===== config.mk =====
export PLATFORM = ihp-sg13g2
export DESIGN_NAME = pp_limb_dispatch_flat
export DESIGN_NICKNAME = d
export VERILOG_FILES = /design/src/rtl/pp_limb_dispatch_if.sv /design/src/rtl/pp_limb_dispatch.sv /design/src/flat_wrapper.sv
export SDC_FILE = /design/constraint.sdc
export NUM_CORES = 1
export LEC_CHECK = 0
export BUFFER_PORTS_ARGS = -buffer_cell sg13g2_buf_2
export CELL_PAD_IN_SITES_DETAIL_PLACEMENT = 1
export CELL_PAD_IN_SITES_GLOBAL_PLACEMENT = 2
export CORE_UTILIZATION = 40
export CTS_BUF_LIST = sg13g2_buf_4 sg13g2_buf_8
export CTS_CLUSTER_DIAMETER = 120
export CTS_CLUSTER_SIZE = 5
export DETAILED_ROUTE_END_ITERATION = 12
export PLACE_DENSITY = 0.85
export SLEW_MARGIN = 20
export SYNTH_ARGS = -nofsm -noshare
export SYNTH_HDL_FRONTEND = slang
export SYNTH_SLANG_ARGS = --single-unit

===== constraint.sdc =====
create_clock -name clk -period 1.3 [get_ports clk]
set_input_delay 0.13 -clock clk [delete_from_list [all_inputs] [get_ports clk]]
set_output_delay 0.13 -clock clk [all_outputs]
set_load 0.01 [all_outputs]

===== src/rtl/pp_limb_dispatch_if.sv =====
// Operand-pair intake and limb-job output bundle of the radix-54 partial-product dispatcher.
// Handshake rule on both channels: a transfer happens on a rising clk edge where valid & ready; while valid & ~ready the source holds valid and its payload stable.
interface pp_limb_dispatch_if #(
  parameter int RADIX   = 54,
  parameter int SHIFT_W = 7,
  parameter int TAG_W   = 4
);
  localparam int LW = RADIX / 2;

  logic               in_valid;
  logic               in_ready;
  logic [RADIX-1:0]   in_a;
  logic [RADIX-1:0]   in_b;
  logic [TAG_W-1:0]   in_tag;

  logic               out_valid;
  logic               out_ready;
  logic [LW-1:0]      out_a;
  logic [LW-1:0]      out_b;
  logic [SHIFT_W-1:0] out_shift;
  logic [1:0]         out_idx;
  logic               out_last;
  logic [TAG_W-1:0]   out_tag;

  // Dispatcher side: consumes operand pairs, produces limb jobs.
  modport slave (
    input  in_valid, in_a, in_b, in_tag, out_ready,
    output in_ready, out_valid, out_a, out_b, out_shift, out_idx, out_last, out_tag
  );

  // Environment side: offers operand pairs, consumes limb jobs.
  modport master (
    output in_valid, in_a, in_b, in_tag, out_ready,
    input  in_ready, out_valid, out_a, out_b, out_shift, out_idx, out_last, out_tag
  );
endinterface


===== src/rtl/pp_limb_dispatch.sv =====
// Splits one RADIX-bit operand pair into lo/hi limbs and streams the four limb-pair
// multiply jobs (with product shift) to the downstream limb multiplier.
module pp_limb_dispatch #(
  parameter int RADIX   = 54,
  parameter int SHIFT_W = 7,
  parameter int TAG_W   = 4
) (
  input  logic              clk,
  input  logic              rst_n,
  pp_limb_dispatch_if.slave bus,
  output logic              busy,
  output logic              dbg_state_o
);
  localparam int LW = RADIX / 2;
  localparam logic [SHIFT_W-1:0] SH_ONE = SHIFT_W'(LW);
  localparam logic [SHIFT_W-1:0] SH_TWO = SHIFT_W'(2 * LW);

  typedef enum logic {IDLE = 1'b0, ISSUE = 1'b1} state_e;

  state_e             state_q;
  logic [RADIX-1:0]   a_q, b_q;
  logic               out_valid_q;
  logic [LW-1:0]      out_a_q, out_b_q;
  logic [SHIFT_W-1:0] out_shift_q;
  logic [1:0]         out_idx_q;
  logic               out_last_q;
  logic [TAG_W-1:0]   out_tag_q;

  logic               job_acc, last_acc, in_ready, accept;
  logic [1:0]         idx_d;
  logic [LW-1:0]      job_a_d, job_b_d;
  logic [SHIFT_W-1:0] job_shift_d;

  assign job_acc  = out_valid_q & bus.out_ready;
  assign last_acc = job_acc & (out_idx_q == 2'd3);
  assign in_ready = (state_q == IDLE) | ((state_q == ISSUE) & last_acc);
  assign accept   = bus.in_valid & in_ready;

  // Job idx bit 1 picks the A limb, bit 0 picks the B limb; shift is LW per high limb.
  always_comb begin
    idx_d   = out_idx_q + 2'd1;
    job_a_d = idx_d[1] ? a_q[RADIX-1:LW] : a_q[LW-1:0];
    job_b_d = idx_d[0] ? b_q[RADIX-1:LW] : b_q[LW-1:0];
    case (idx_d)
      2'd0:    job_shift_d = '0;
      2'd3:    job_shift_d = SH_TWO;
      default: job_shift_d = SH_ONE;
    endcase
  end

  always_ff @(posedge clk or negedge rst_n) begin
    if (!rst_n) begin
      state_q     <= IDLE;
      a_q         <= '0;
      b_q         <= '0;
      out_valid_q <= 1'b0;
      out_a_q     <= '0;
      out_b_q     <= '0;
      out_shift_q <= '0;
      out_idx_q   <= '0;
      out_last_q  <= 1'b0;
      out_tag_q   <= '0;
    end else if (accept) begin
      // Covers both a fresh start and the zero-bubble hand-over on the last-job cycle.
      state_q     <= ISSUE;
      a_q         <= bus.in_a;
      b_q         <= bus.in_b;
      out_valid_q <= 1'b1;
      out_a_q     <= bus.in_a[LW-1:0];
      out_b_q     <= bus.in_b[LW-1:0];
      out_shift_q <= '0;
      out_idx_q   <= 2'd0;
      out_last_q  <= 1'b0;
      out_tag_q   <= bus.in_tag;
    end else if (last_acc) begin
      state_q     <= IDLE;
      out_valid_q <= 1'b0;
      out_a_q     <= '0;
      out_b_q     <= '0;
      out_shift_q <= '0;
      out_idx_q   <= '0;
      out_last_q  <= 1'b0;
      out_tag_q   <= '0;
    end else if (job_acc) begin
      out_a_q     <= job_a_d;
      out_b_q     <= job_b_d;
      out_shift_q <= job_shift_d;
      out_idx_q   <= idx_d;
      out_last_q  <= (idx_d == 2'd3);
    end
  end

  assign bus.in_ready  = in_ready;
  assign bus.out_valid = out_valid_q;
  assign bus.out_a     = out_a_q;
  assign bus.out_b     = out_b_q;
  assign bus.out_shift = out_shift_q;
  assign bus.out_idx   = out_idx_q;
  assign bus.out_last  = out_last_q;
  assign bus.out_tag   = out_tag_q;
  assign busy          = (state_q == ISSUE);
  assign dbg_state_o   = state_q;
endmodule


===== src/flat_wrapper.sv =====
// flat-port wrapper written by rule: the top's interface ports become plain ports
module pp_limb_dispatch_flat 
#(
  parameter int RADIX   = 54,
  parameter int SHIFT_W = 7,
  parameter int TAG_W   = 4
)
  (clk, rst_n, busy, dbg_state_o, bus_in_valid, bus_in_a, bus_in_b, bus_in_tag, bus_out_ready, bus_in_ready, bus_out_valid, bus_out_a, bus_out_b, bus_out_shift, bus_out_idx, bus_out_last, bus_out_tag);
  pp_limb_dispatch_if #(.RADIX(RADIX), .SHIFT_W(SHIFT_W), .TAG_W(TAG_W)) bus_i ();
  input  logic clk;
  input  logic rst_n;
  output logic busy;
  output logic dbg_state_o;
  input wire logic [$bits(bus_i.in_valid)-1:0] bus_in_valid;
  input wire logic [$bits(bus_i.in_a)-1:0] bus_in_a;
  input wire logic [$bits(bus_i.in_b)-1:0] bus_in_b;
  input wire logic [$bits(bus_i.in_tag)-1:0] bus_in_tag;
  input wire logic [$bits(bus_i.out_ready)-1:0] bus_out_ready;
  output wire logic [$bits(bus_i.in_ready)-1:0] bus_in_ready;
  output wire logic [$bits(bus_i.out_valid)-1:0] bus_out_valid;
  output wire logic [$bits(bus_i.out_a)-1:0] bus_out_a;
  output wire logic [$bits(bus_i.out_b)-1:0] bus_out_b;
  output wire logic [$bits(bus_i.out_shift)-1:0] bus_out_shift;
  output wire logic [$bits(bus_i.out_idx)-1:0] bus_out_idx;
  output wire logic [$bits(bus_i.out_last)-1:0] bus_out_last;
  output wire logic [$bits(bus_i.out_tag)-1:0] bus_out_tag;
  assign bus_i.in_valid = bus_in_valid;
  assign bus_i.in_a = bus_in_a;
  assign bus_i.in_b = bus_in_b;
  assign bus_i.in_tag = bus_in_tag;
  assign bus_i.out_ready = bus_out_ready;
  assign bus_in_ready = bus_i.in_ready;
  assign bus_out_valid = bus_i.out_valid;
  assign bus_out_a = bus_i.out_a;
  assign bus_out_b = bus_i.out_b;
  assign bus_out_shift = bus_i.out_shift;
  assign bus_out_idx = bus_i.out_idx;
  assign bus_out_last = bus_i.out_last;
  assign bus_out_tag = bus_i.out_tag;
  pp_limb_dispatch #(.RADIX(RADIX), .SHIFT_W(SHIFT_W), .TAG_W(TAG_W)) u_core (.clk(clk), .rst_n(rst_n), .bus(bus_i), .busy(busy), .dbg_state_o(dbg_state_o));
endmodule

==> key figures, run 1 <==
Floorplan
  • Std cell rows: 48
  • Ports: 188
  • Die footprint: 48900 um^2
  • Initial Util: 41.1%
  • Die W: 221 um
  • DIE HEIGHT: 221 um
  • Well tap count: 0
  • CORE AREA: 33700 um^2

CTS
  • Worst skew pair latency: 0.31 ns
  • Clock Tree Root: buf_8
  • Setup bufs post-CTS: 0
  • CTS sink cnt: 172
  • Max Root-Sink Buffers: 3
  • Clock slew at reported path FFs: 0.03 ns
  • # H-tree levels: 5
  • CTS tree: built
  • CTS buffer count: 49

Power and ir drop
  • Pwr per Cell Area: 1240 nW/um^2
  • Internal Power: 16.4 mW
  • Logic pwr share: 25.1%
  • P_leak: 1080 nW
  • Worst VDD drop: 0.00916 V
  • Switch share: 23.7%
  • Switching power: 5.10 mW
  • Sequential Power Share: 54.6%
  • Tot Pwr: 21.5 mW
  • Clock power share: 20.4%

Placement
  • # placed instances: 811
  • Pre-CTS setup slack: 0.0590 ns
  • Buffers on Ports: 186
  • GPL Wtd Cong: 0.560
  • HPWL after DPL: 24600 um
  • Placed cell area: 15700 um^2

Layout
  • Post-layout nets: 1005
  • Footprint of the multi-input gates: 4390 um^2
  • Final non-filler cell area: 17400 um^2
  • Area grow syn2layout: 25.7%
  • Share of cells above drive strength 1: 31.4%
  • Fin cells: 899
  • Fin util: 51.6%
  • Register area: 8430 um^2
  • Fill count: 2069
  • Ant diodes: 0

Global routing
  • Global route overflow: 0
  • Gr usage total: 8.57%
  • Largest net degree at the start of global routing: 17
  • Antenna violations before repair: 0
  • Vias in the first global route: 6476
  • First-pass GRT wire length: 48000 um

Worst setup path
  • FF-to-FF Start: u_core.bus.out_idx[0]
  • FF-to-FF End: u_core.a_q[42]
  • Setup slack, reg-to-reg: 0.06 ns
  • Setup Crit Path Kind: flip-flop to flip-flop
  • Critical path launch point type: flip-flop
  • Crit end category: flip-flop
  • Worst setup path start: u_core.bus.out_idx[0]
  • Critical Path End: u_core.a_q[42]
  • Crit-path max FO: 7
  • R2R cell count: 6
  • WP data arrival: 1.42 ns
  • Crit path required time: 1.48 ns

Timing
  • Final worst slack: 0.0648 ns
  • Layout Skew: 0.00537 ns
  • Worst Max-Slew Pin Slew: 0.250 ns
  • Worst hold margin: 0.0192 ns
  • Fin crit share: 95.0%
  • Final Hold Vio Count: 0
  • Setup tns final: 0 ns
  • Slew headroom: 90.0%
  • Max-fanout violation count: 1
  • Final setup viols: 0
  • Post-layout minimum cycle time: 1.24 ns
  • RSZ-0062 raised after global routing: false
  • Fmax: 810 MHz
  • Pins Over Slew Limit: 0

Drt
  • Vias per std cell: 6.47
  • Detailed-route via count: 5814
  • Drc violations: 0
  • First-pass DRT Iterations: 4
  • DRT Wirelength: 32200 um
  • Drt initial violations: 235
  • Drt wl/cell: 35.8 um
  • Post-route ant nets: 0

Logic synthesis
  • Syn Area/Cell: 24.6 um^2
  • Sequential-to-total area share from yosys stat: 60.9%
  • Synth cell count leaders: dfrbpq_1 (172), mux2_1 (135), a22oi_1 (111)
  • Main synth FF type: dfrbpq_1
  • Main combinational cell family by area after synthesis: multiplexers
  • Synth area leader: dfrbpq_1
  • Syn. warnings: 1
  • Area fraction of the dominant cell type after synthesis: 60.9%
  • Simple-gate portion of the synthesized area: 1.22%
  • Synthesized instance count: 564
  • Seq cells post-synth: 172
  • Synthesized net count: 680
  • Complex-gate fraction of the synthesized area: 12.8%
  • Xor and xnor area share after synthesis: 0%
  • Area of the mapped netlist: 13900 um^2
  • Top-count cell post-synth: dfrbpq_1
  • Area contributors post-synth: dfrbpq_1 (61%), mux2_1 (18%), a22oi_1 (8.7%)
  • Post-synthesis mux area share: 17.7%
  • Synth unique cells: 20

Hold path
  • HP Class: input pin to flip-flop

Status
  • Status: complete, but fails checks
  • Failing checks: fanout limit

Run
  • Max cap viols: 0
[flip-flops by register name (all words and copies together), names as in the netlist]
register / flops
u_core.bus.out_tag: 4
u_core.bus.out_shift: 3
u_core.bus.out_a: 27
u_core.b_q: 54
u_core.a_q: 54
u_core.bus.out_idx: 2
u_core.bus.out_valid: 1
u_core.bus.out_b: 27
[power by group through the flow]
stage	clock network (mW)	logic, mW	registers (mW)
2_1_floorplan	0	3.51	11.5
5_1_grt	4.65	5.87	11.9
3_3_place_gp	0	5.12	11.7
3_5_place_dp	0	5.32	11.8
4_1_cts	4.41	5.38	11.7
6_report	4.38	5.39	11.7
[final cells by class]
type | instances | share of cell area [%]
clock buffer | 49 | 6.64
clock inverter | 12 | 0.375
inverter | 8 | 0.261
multi-input combinational | 327 | 25.2
sequential | 172 | 48.4
tie | 1 | 0.0417
timing repair buffer | 330 | 19.1
[layout by cell type, fill, tap and decap left out]
cell           count
a21o_1             1
a21oi_2            1
a22oi_1          111
and2_1             2
buf_1             72
buf_2            210
buf_4              5
buf_8             65
dfrbpq_1         172
dlygate4sd3_1     27
inv_1             19
inv_2              1
mux2_1           135
nand2_1            7
nand2b_1           3
nand3_1            4
nor2b_1            3
nor3_1             1
o21ai_1           59
tielo              1
[critical path, cell delays in order (launching register included)]
cell and delay (ns):
dfrbpq_1 0.25, nand3_1 0.14, a21oi_2 0.14, buf_8 0.12, buf_1 0.10, buf_1 0.16, mux2_1 0.20
[how the worst min path moves through the flow]
| stage | slack (ns) | to | startpoint | cells after the start |
|---|---|---|---|---|
| floorplan | 0.21 | u_core.bus.out_shift[3] | bus_in_valid | 1 |
| global placement | 0.29 | u_core.b_q[26] | u_core.b_q[26] | 2 |
| detailed placement | 0.30 | u_core.bus.out_shift[3] | bus_in_valid | 2 |
| CTS | 0.0001 | u_core.a_q[43] | bus_in_a[43] | 2 |
| global route | -0.002 | u_core.b_q[48] | bus_in_b[48] | 2 |
| finish | 0.02 | u_core.b_q[49] | bus_in_b[49] | 2 |
[routing by layer]
layer / vias up / track usage, % / wire length [um]
Metal4: 0 / 0.0359 / 215
Metal5: - / 0 / 0
Metal2: 2845 / 20.4 / 17100
Metal1: 2922 / - / -
Metal3: 47 / 14.4 / 14800
[kinds of logic (layout without fill, tap and decap cells)]
family                 after synthesis  after routing
AOI/OAI and AO/OA                  172            172
and+or+nand+nor                     20             20
other                                1              1
buffers and inverters               64            399
DFF                                172            172
muxes                              135            135
[timing repair]
item                       4_1_cts  5_1_grt
setup endpoints to repair        0        5
hold endpoints to repair         9       18
hold buffers                     9       18
resized for setup                0        2
Power figures use the tool's default switching activity.
==> inputs of run 2 (changes only) <==
- MAX_ROUTING_LAYER: default -> Metal4
==> run 2 against run 1 <==
- the flow still finishes with violations (fanout limit)
- fmax up 0.39%
- clock power hardly changed
- register-to-register slack about the same
- final cell count did not move
- design area stayed put
- sequential cell count is the same
- count of clock-buffer cells in the layout did not move
- combinational power about the same
- die area unchanged
- via count is 0.22% lower
- clock skew is essentially flat
==> key figures, run 2 (synthesized netlist as in run 1, its figures left out) <==
Timing
  • Pins Over Slew Limit: 0 (unchanged)
  • Final setup viols: 0 (unchanged)
  • Post-layout minimum cycle time: 1.23 ns (was 1.24 ns)
  • Slew headroom: 90.2% (was 90.0%)
  • Setup tns final: 0 ns (unchanged)
  • Final Hold Vio Count: 0 (unchanged)
  • Layout Skew: 0.00527 ns (was 0.00537 ns)
  • Fin crit share: 94.6% (was 95.0%)
  • Fmax: 813 MHz (was 810 MHz)
  • RSZ-0062 raised after global routing: false (unchanged)
  • Max-fanout violation count: 1 (unchanged)
  • Final worst slack: 0.0696 ns (was 0.0648 ns)
  • Worst Max-Slew Pin Slew: 0.247 ns (was 0.250 ns)

CTS
  • Clock slew at reported path FFs: 0.03 ns (about the same)
  • Clock Tree Root: buf_8 (unchanged)
  • Worst skew pair latency: 0.31 ns (about the same)
  • # H-tree levels: 5 (unchanged)
  • CTS sink cnt: 172 (unchanged)
  • CTS tree: built (unchanged)
  • CTS buffer count: 49 (unchanged)
  • Max Root-Sink Buffers: 3 (unchanged)

Floorplan
  • Std cell rows: 48 (unchanged)
  • Die W: 221 um (unchanged)
  • Initial Util: 41.1% (unchanged)
  • Well tap count: 0 (unchanged)
  • DIE HEIGHT: 221 um (unchanged)
  • Ports: 188 (unchanged)
  • CORE AREA: 33700 um^2 (unchanged)
  • Die footprint: 48900 um^2 (unchanged)

Placement
  • Pre-CTS setup slack: 0.0590 ns (unchanged)
  • Buffers on Ports: 186 (unchanged)
  • HPWL after DPL: 24600 um (unchanged)
  • GPL Wtd Cong: 0.704 (was 0.560)

Layout
  • Fill count: 2069 (unchanged)
  • Share of cells above drive strength 1: 31.4% (unchanged)
  • Post-layout nets: 1005 (unchanged)
  • Most frequent cells in the layout: buf_2 (210), dfrbpq_1 (172), mux2_1 (135) (unchanged)
  • Biggest regs: u_core.a_q x54, u_core.b_q x54 (unchanged)
  • Commonest non-fill, non-tap cell in the layout: buf_2 (unchanged)
  • Ant diodes: 0 (unchanged)
  • Area grow syn2layout: 25.7% (unchanged)

Global routing
  • First-pass GRT wire length: 48100 um (was 48000 um)
  • Gr usage total: 11.8% (was 8.57%)
  • Grt Metal2 use: 20.4% (about the same)
  • Antenna violations before repair: 0 (unchanged)
  • Vias in the first global route: 6510 (was 6476)
  • Top Usage Layer GRT: Metal2 (unchanged)
  • Global route overflow: 0 (unchanged)
  • Metal4 Usage GRT: 0.0359% (unchanged)
  • Largest net degree at the start of global routing: 17 (unchanged)
  • Metal3 Usage GRT: 14.4% (about the same)

Worst setup path
  • Cell mode on critical path: buf_1 (unchanged)
  • Worst path slowest cell: dfrbpq_1 (unchanged)
  • Crit-path max FO: 7 (unchanged)
  • Setup Crit Path Kind: flip-flop to flip-flop (unchanged)
  • Crit path required time: 1.48 ns (about the same)
  • CP Cell Sequence: nand3_1, a21oi_2, buf_8, buf_1, buf_1, mux2_1 (unchanged)
  • CP peak stage delay: 0.25 ns (about the same)
  • Critical path launch point type: flip-flop (unchanged)
  • WP data arrival: 1.41 ns (was 1.42 ns)
  • Crit end category: flip-flop (unchanged)

Power and ir drop
  • Internal Power: 16.4 mW (about the same)
  • Logic pwr share: 25.1% (about the same)
  • Switch share: 23.7% (about the same)
  • Worst VDD drop: 0.00912 V (was 0.00916 V)
  • Tot Pwr: 21.5 mW (about the same)
  • Switching power: 5.09 mW (was 5.10 mW)
  • P_leak: 1080 nW (unchanged)
  • Sequential Power Share: 54.6% (about the same)
  • Clock power share: 20.3% (was 20.4%)
  • Pwr per Cell Area: 1230 nW/um^2 (was 1240 nW/um^2)

Drt
  • Vias per std cell: 6.45 (was 6.47)
  • Detailed-route via count: 5801 (was 5814)
  • Post-route ant nets: 0 (unchanged)
  • DRT Wirelength: 32200 um (about the same)
  • Drt wl/cell: 35.8 um (about the same)
  • Drt initial violations: 208 (was 235)
  • First-pass DRT Iterations: 4 (unchanged)
  • Drc violations: 0 (unchanged)

Status
  • Failing checks: fanout limit (unchanged)
  • Status: complete, but fails checks (unchanged)

Hold path
  • HP Class: input pin to flip-flop (unchanged)

Run
  • Max cap viols: 0 (unchanged)
[run 2: cell counts in the layout (fill, tap and decap cells not counted)]
Identical to the previous run, type by type.
[run 2: final cells by class]
cell class | instances | area, um^2 | share of cell area [%]
clock buffer | 49 | 1160 | 6.64
clock inverter | 12 | 65.3 | 0.375
inverter | 8 | 45.4 | 0.261
multi-input combinational | 327 | 4390 | 25.2
sequential | 172 | 8430 | 48.4
tie | 1 | 7.26 | 0.0417
timing repair buffer | 330 | 3320 | 19.1
[run 2: stage by stage]
stage | cell area, um^2 | hold slack (ns) | instances | utilization [%]
2_1_floorplan | 13900 | 0.211 | 564 | -
3_3_place_gp | 15700 | 0.293 | 811 | 46.7
3_5_place_dp | 15700 | 0.300 | 811 | 46.7
4_1_cts | 17100 | 0.000117 | 881 | 50.8
5_1_grt | 17400 | -0.000829 | 899 | 51.6
6_report | 17400 | 0.0191 | 899 | 51.6
[run 2: worst max-delay path, delay by kind of cell (launching register included)]
kind	cells	cell delay [ns]
muxes	1	0.20
and+or+nand+nor	1	0.14
DFF	1	0.25
AOI/OAI and AO/OA	1	0.14
buffers and inverters	3	0.38
[run 2: path summary, 6_finish.rpt]
| check | start | end | slack, ns | cells past startpoint |
|---|---|---|---|---|
| min reg2reg | u_core.bus.out_tag[3] | u_core.bus.out_tag[3] | 0.31 | 2 |
| max in group asynchronous | rst_n | u_core.bus.out_b[11] | 0.71 | 3 |
| max reg2reg | u_core.bus.out_idx[0] | u_core.a_q[42] | 0.07 | 6 |
| max | u_core.bus.out_idx[0] | u_core.a_q[42] | 0.07 | 6 |
| min | bus_in_b[49] | u_core.b_q[49] | 0.02 | 2 |
| min in group asynchronous | rst_n | u_core.b_q[12] | 0.09 | 1 |
[run 2: repair_timing]
| action | in CTS | in global routing |
|---|---|---|
| hold buffers | 9 | 18 |
| endpoints found under the hold margin | 9 | 18 |
| setup buffers | 0 | 0 |
| setup endpoints to repair | 0 | 5 |
| resized for setup | 0 | 2 |
[run 2: per-layer routing]
| metal | vias to the layer above | wire length (um) |
|---|---|---|
| Metal1 | 2917 | - |
| Metal2 | 2842 | 17200 |
| Metal3 | 42 | 14800 |
| Metal4 | 0 | 204 |
| Metal5 | - | 0 |
[run 2: power by group through the flow]
stage	clock network (mW)	registers, mW	logic, mW
4_1_cts	4.41	11.7	5.38
2_1_floorplan	0	11.5	3.51
3_3_place_gp	0	11.7	5.12
3_5_place_dp	0	11.8	5.32
6_report	4.37	11.7	5.39
5_1_grt	4.65	11.9	5.87
==> inputs of run 3 (changes only) <==
- PLACE_DENSITY: 0.85 -> default
- PLACE_DENSITY_LB_ADDON: default -> 0.1
==> run 3 against run 2 <==
- the flow still finishes with violations (fanout limit)
- combinational power down 2%
- register-to-register slack better by 0.03 ns
- count of clock-buffer cells in the layout is the same
- highest routed layer unchanged
==> key figures, run 3 (synthesized netlist as in run 1, its figures left out) <==
CTS
  • Clock Tree Root: buf_8 (unchanged)
  • Max Root-Sink Buffers: 3 (unchanged)
  • CTS buffer count: 49 (unchanged)
  • Worst skew pair latency: 0.30 ns (was 0.31 ns)
  • CTS sink cnt: 172 (unchanged)
  • Clock slew at reported path FFs: 0.03 ns (about the same)
  • CTS tree: built (unchanged)
  • # H-tree levels: 5 (unchanged)

Drt
  • DRT Wirelength: 30900 um (was 32200 um)
  • WL Metal2: 16700 um (was 17200 um)
  • Metal4 WL: 207 um (was 204 um)
  • Metal3 wire length: 14000 um (was 14800 um)
  • First-pass DRT Iterations: 4 (unchanged)
  • Drt wl/cell: 34.6 um (was 35.8 um)
  • Drc violations: 0 (unchanged)
  • Drt initial violations: 196 (was 208)
  • Detailed-route via count: 5649 (was 5801)
  • Vias per std cell: 6.32 (was 6.45)
  • Post-route ant nets: 0 (unchanged)

Layout
  • Commonest non-fill, non-tap cell in the layout: buf_2 (unchanged)
  • Post-layout nets: 1000 (was 1005)
  • Area grow syn2layout: 24.3% (was 25.7%)
  • Biggest regs: u_core.a_q x54, u_core.b_q x54 (unchanged)
  • Ant diodes: 0 (unchanged)
  • Most frequent cells in the layout: buf_2 (209), dfrbpq_1 (172), mux2_1 (135) (was buf_2 (210), dfrbpq_1 (172), mux2_1 (135))
  • Share of cells above drive strength 1: 30.5% (was 31.4%)

Global routing
  • Antenna violations before repair: 0 (unchanged)
  • First-pass GRT wire length: 46700 um (was 48100 um)
  • Vias in the first global route: 6334 (was 6510)
  • Gr usage total: 11.5% (was 11.8%)
  • Largest net degree at the start of global routing: 17 (unchanged)
  • Global route overflow: 0 (unchanged)

Placement
  • HPWL after DPL: 24100 um (was 24600 um)
  • Pre-CTS setup slack: 0.0840 ns (was 0.0590 ns)
  • Buffers on Ports: 186 (unchanged)
  • GPL Wtd Cong: 0.682 (was 0.704)

Timing
  • Pins Over Slew Limit: 0 (unchanged)
  • Setup tns final: 0 ns (unchanged)
  • Fmax: 834 MHz (was 813 MHz)
  • Final Hold Vio Count: 0 (unchanged)
  • Worst Max-Slew Pin Slew: 0.269 ns (was 0.247 ns)
  • Layout Skew: 0.00792 ns (was 0.00527 ns)
  • Post-layout minimum cycle time: 1.20 ns (was 1.23 ns)
  • Final setup viols: 0 (unchanged)
  • Fin crit share: 92.3% (was 94.6%)
  • Max-fanout violation count: 1 (unchanged)
  • RSZ-0062 raised after global routing: false (unchanged)
  • Final worst slack: 0.101 ns (was 0.0696 ns)
  • Slew headroom: 89.3% (was 90.2%)

Run
  • Max cap viols: 0 (unchanged)

Floorplan
  • Die W: 221 um (unchanged)
  • Well tap count: 0 (unchanged)
  • Initial Util: 41.1% (unchanged)
  • Ports: 188 (unchanged)
  • Die footprint: 48900 um^2 (unchanged)
  • Std cell rows: 48 (unchanged)
  • CORE AREA: 33700 um^2 (unchanged)
  • DIE HEIGHT: 221 um (unchanged)

Status
  • Failing checks: fanout limit (unchanged)
  • Status: complete, but fails checks (unchanged)

Worst setup path
  • Setup Crit Path Kind: flip-flop to flip-flop (unchanged)
  • Critical path launch point type: flip-flop (unchanged)
  • Crit path required time: 1.46 ns (was 1.48 ns)
  • Crit-path max FO: 8 (was 7)
  • WP data arrival: 1.36 ns (was 1.41 ns)
  • Crit end category: flip-flop (unchanged)

Power and ir drop
  • Worst VDD drop: 0.0151 V (was 0.00912 V)
  • Pwr per Cell Area: 1240 nW/um^2 (was 1230 nW/um^2)
  • Tot Pwr: 21.3 mW (was 21.5 mW)
  • P_leak: 1090 nW (was 1080 nW)

Hold path
  • HP Class: input pin to flip-flop (unchanged)
[run 3: worst paths after layout]
path / startpoint / end / slack [ns] / cells after the start
worst max register to register: u_core.bus.out_idx[0] / u_core.bus.out_b[11] / 0.10 / 6
worst max-delay path: u_core.bus.out_idx[0] / u_core.bus.out_b[11] / 0.10 / 6
worst min-delay path: bus_in_a[37] / u_core.a_q[37] / 0.02 / 2
max in group asynchronous: rst_n / u_core.b_q[42] / 0.67 / 3
min in group asynchronous: rst_n / u_core.b_q[0] / 0.10 / 1
worst min register to register: u_core.bus.out_tag[2] / u_core.bus.out_tag[2] / 0.31 / 2
[run 3: worst max-delay path: stages, from the launching register on]
cell and delay (ns):
dfrbpq_1 0.18, buf_1 0.14, nor2b_1 0.17, buf_2 0.18, buf_2 0.19, a22oi_1 0.09, o21ai_1 0.11
[run 3: repair_timing]
item,4_1_cts,5_1_grt
hold buffers,12,10
setup buffers,0,0
endpoints found under the setup margin,0,14
resized for setup,0,2
endpoints found under the hold margin,12,10
[run 3: metrics by stage]
step                utilization [%]  instances  instance area (um^2)  hold slack, ns
finish                         51.1        894                 17200          0.0212
detailed placement             46.4        811                 15600           0.300
CTS                            50.6        884                 17100       0.0000150
global route                   51.1        894                 17200       0.0000550
floorplan                         -        564                 13900           0.211
global placement               46.4        811                 15600           0.290
[run 3: layout make-up]
| class | instances | area [um^2] |
|---|---|---|
| Sequential cell | 172 | 8430 |
| Clock inverter | 12 | 65.3 |
| Clock buffer | 49 | 1160 |
| Tie cell | 1 | 7.26 |
| Fill cell | 2090 | 16500 |
| Inverter | 8 | 45.4 |
| Multi-Input combinational cell | 327 | 4390 |
| Timing Repair Buffer | 325 | 3130 |
[run 3: layer usage]
metal | share of wire [%] | track usage, %
Metal3 | 45 | 13.4
Metal2 | 54 | 20.6
Metal5 | 0 | -
Metal4 | 0.67 | 0
[run 3: where the power goes]
part	internal, mW	switching [mW]
registers	10.7	0.972
logic	2.89	2.41
clock network	2.79	1.56
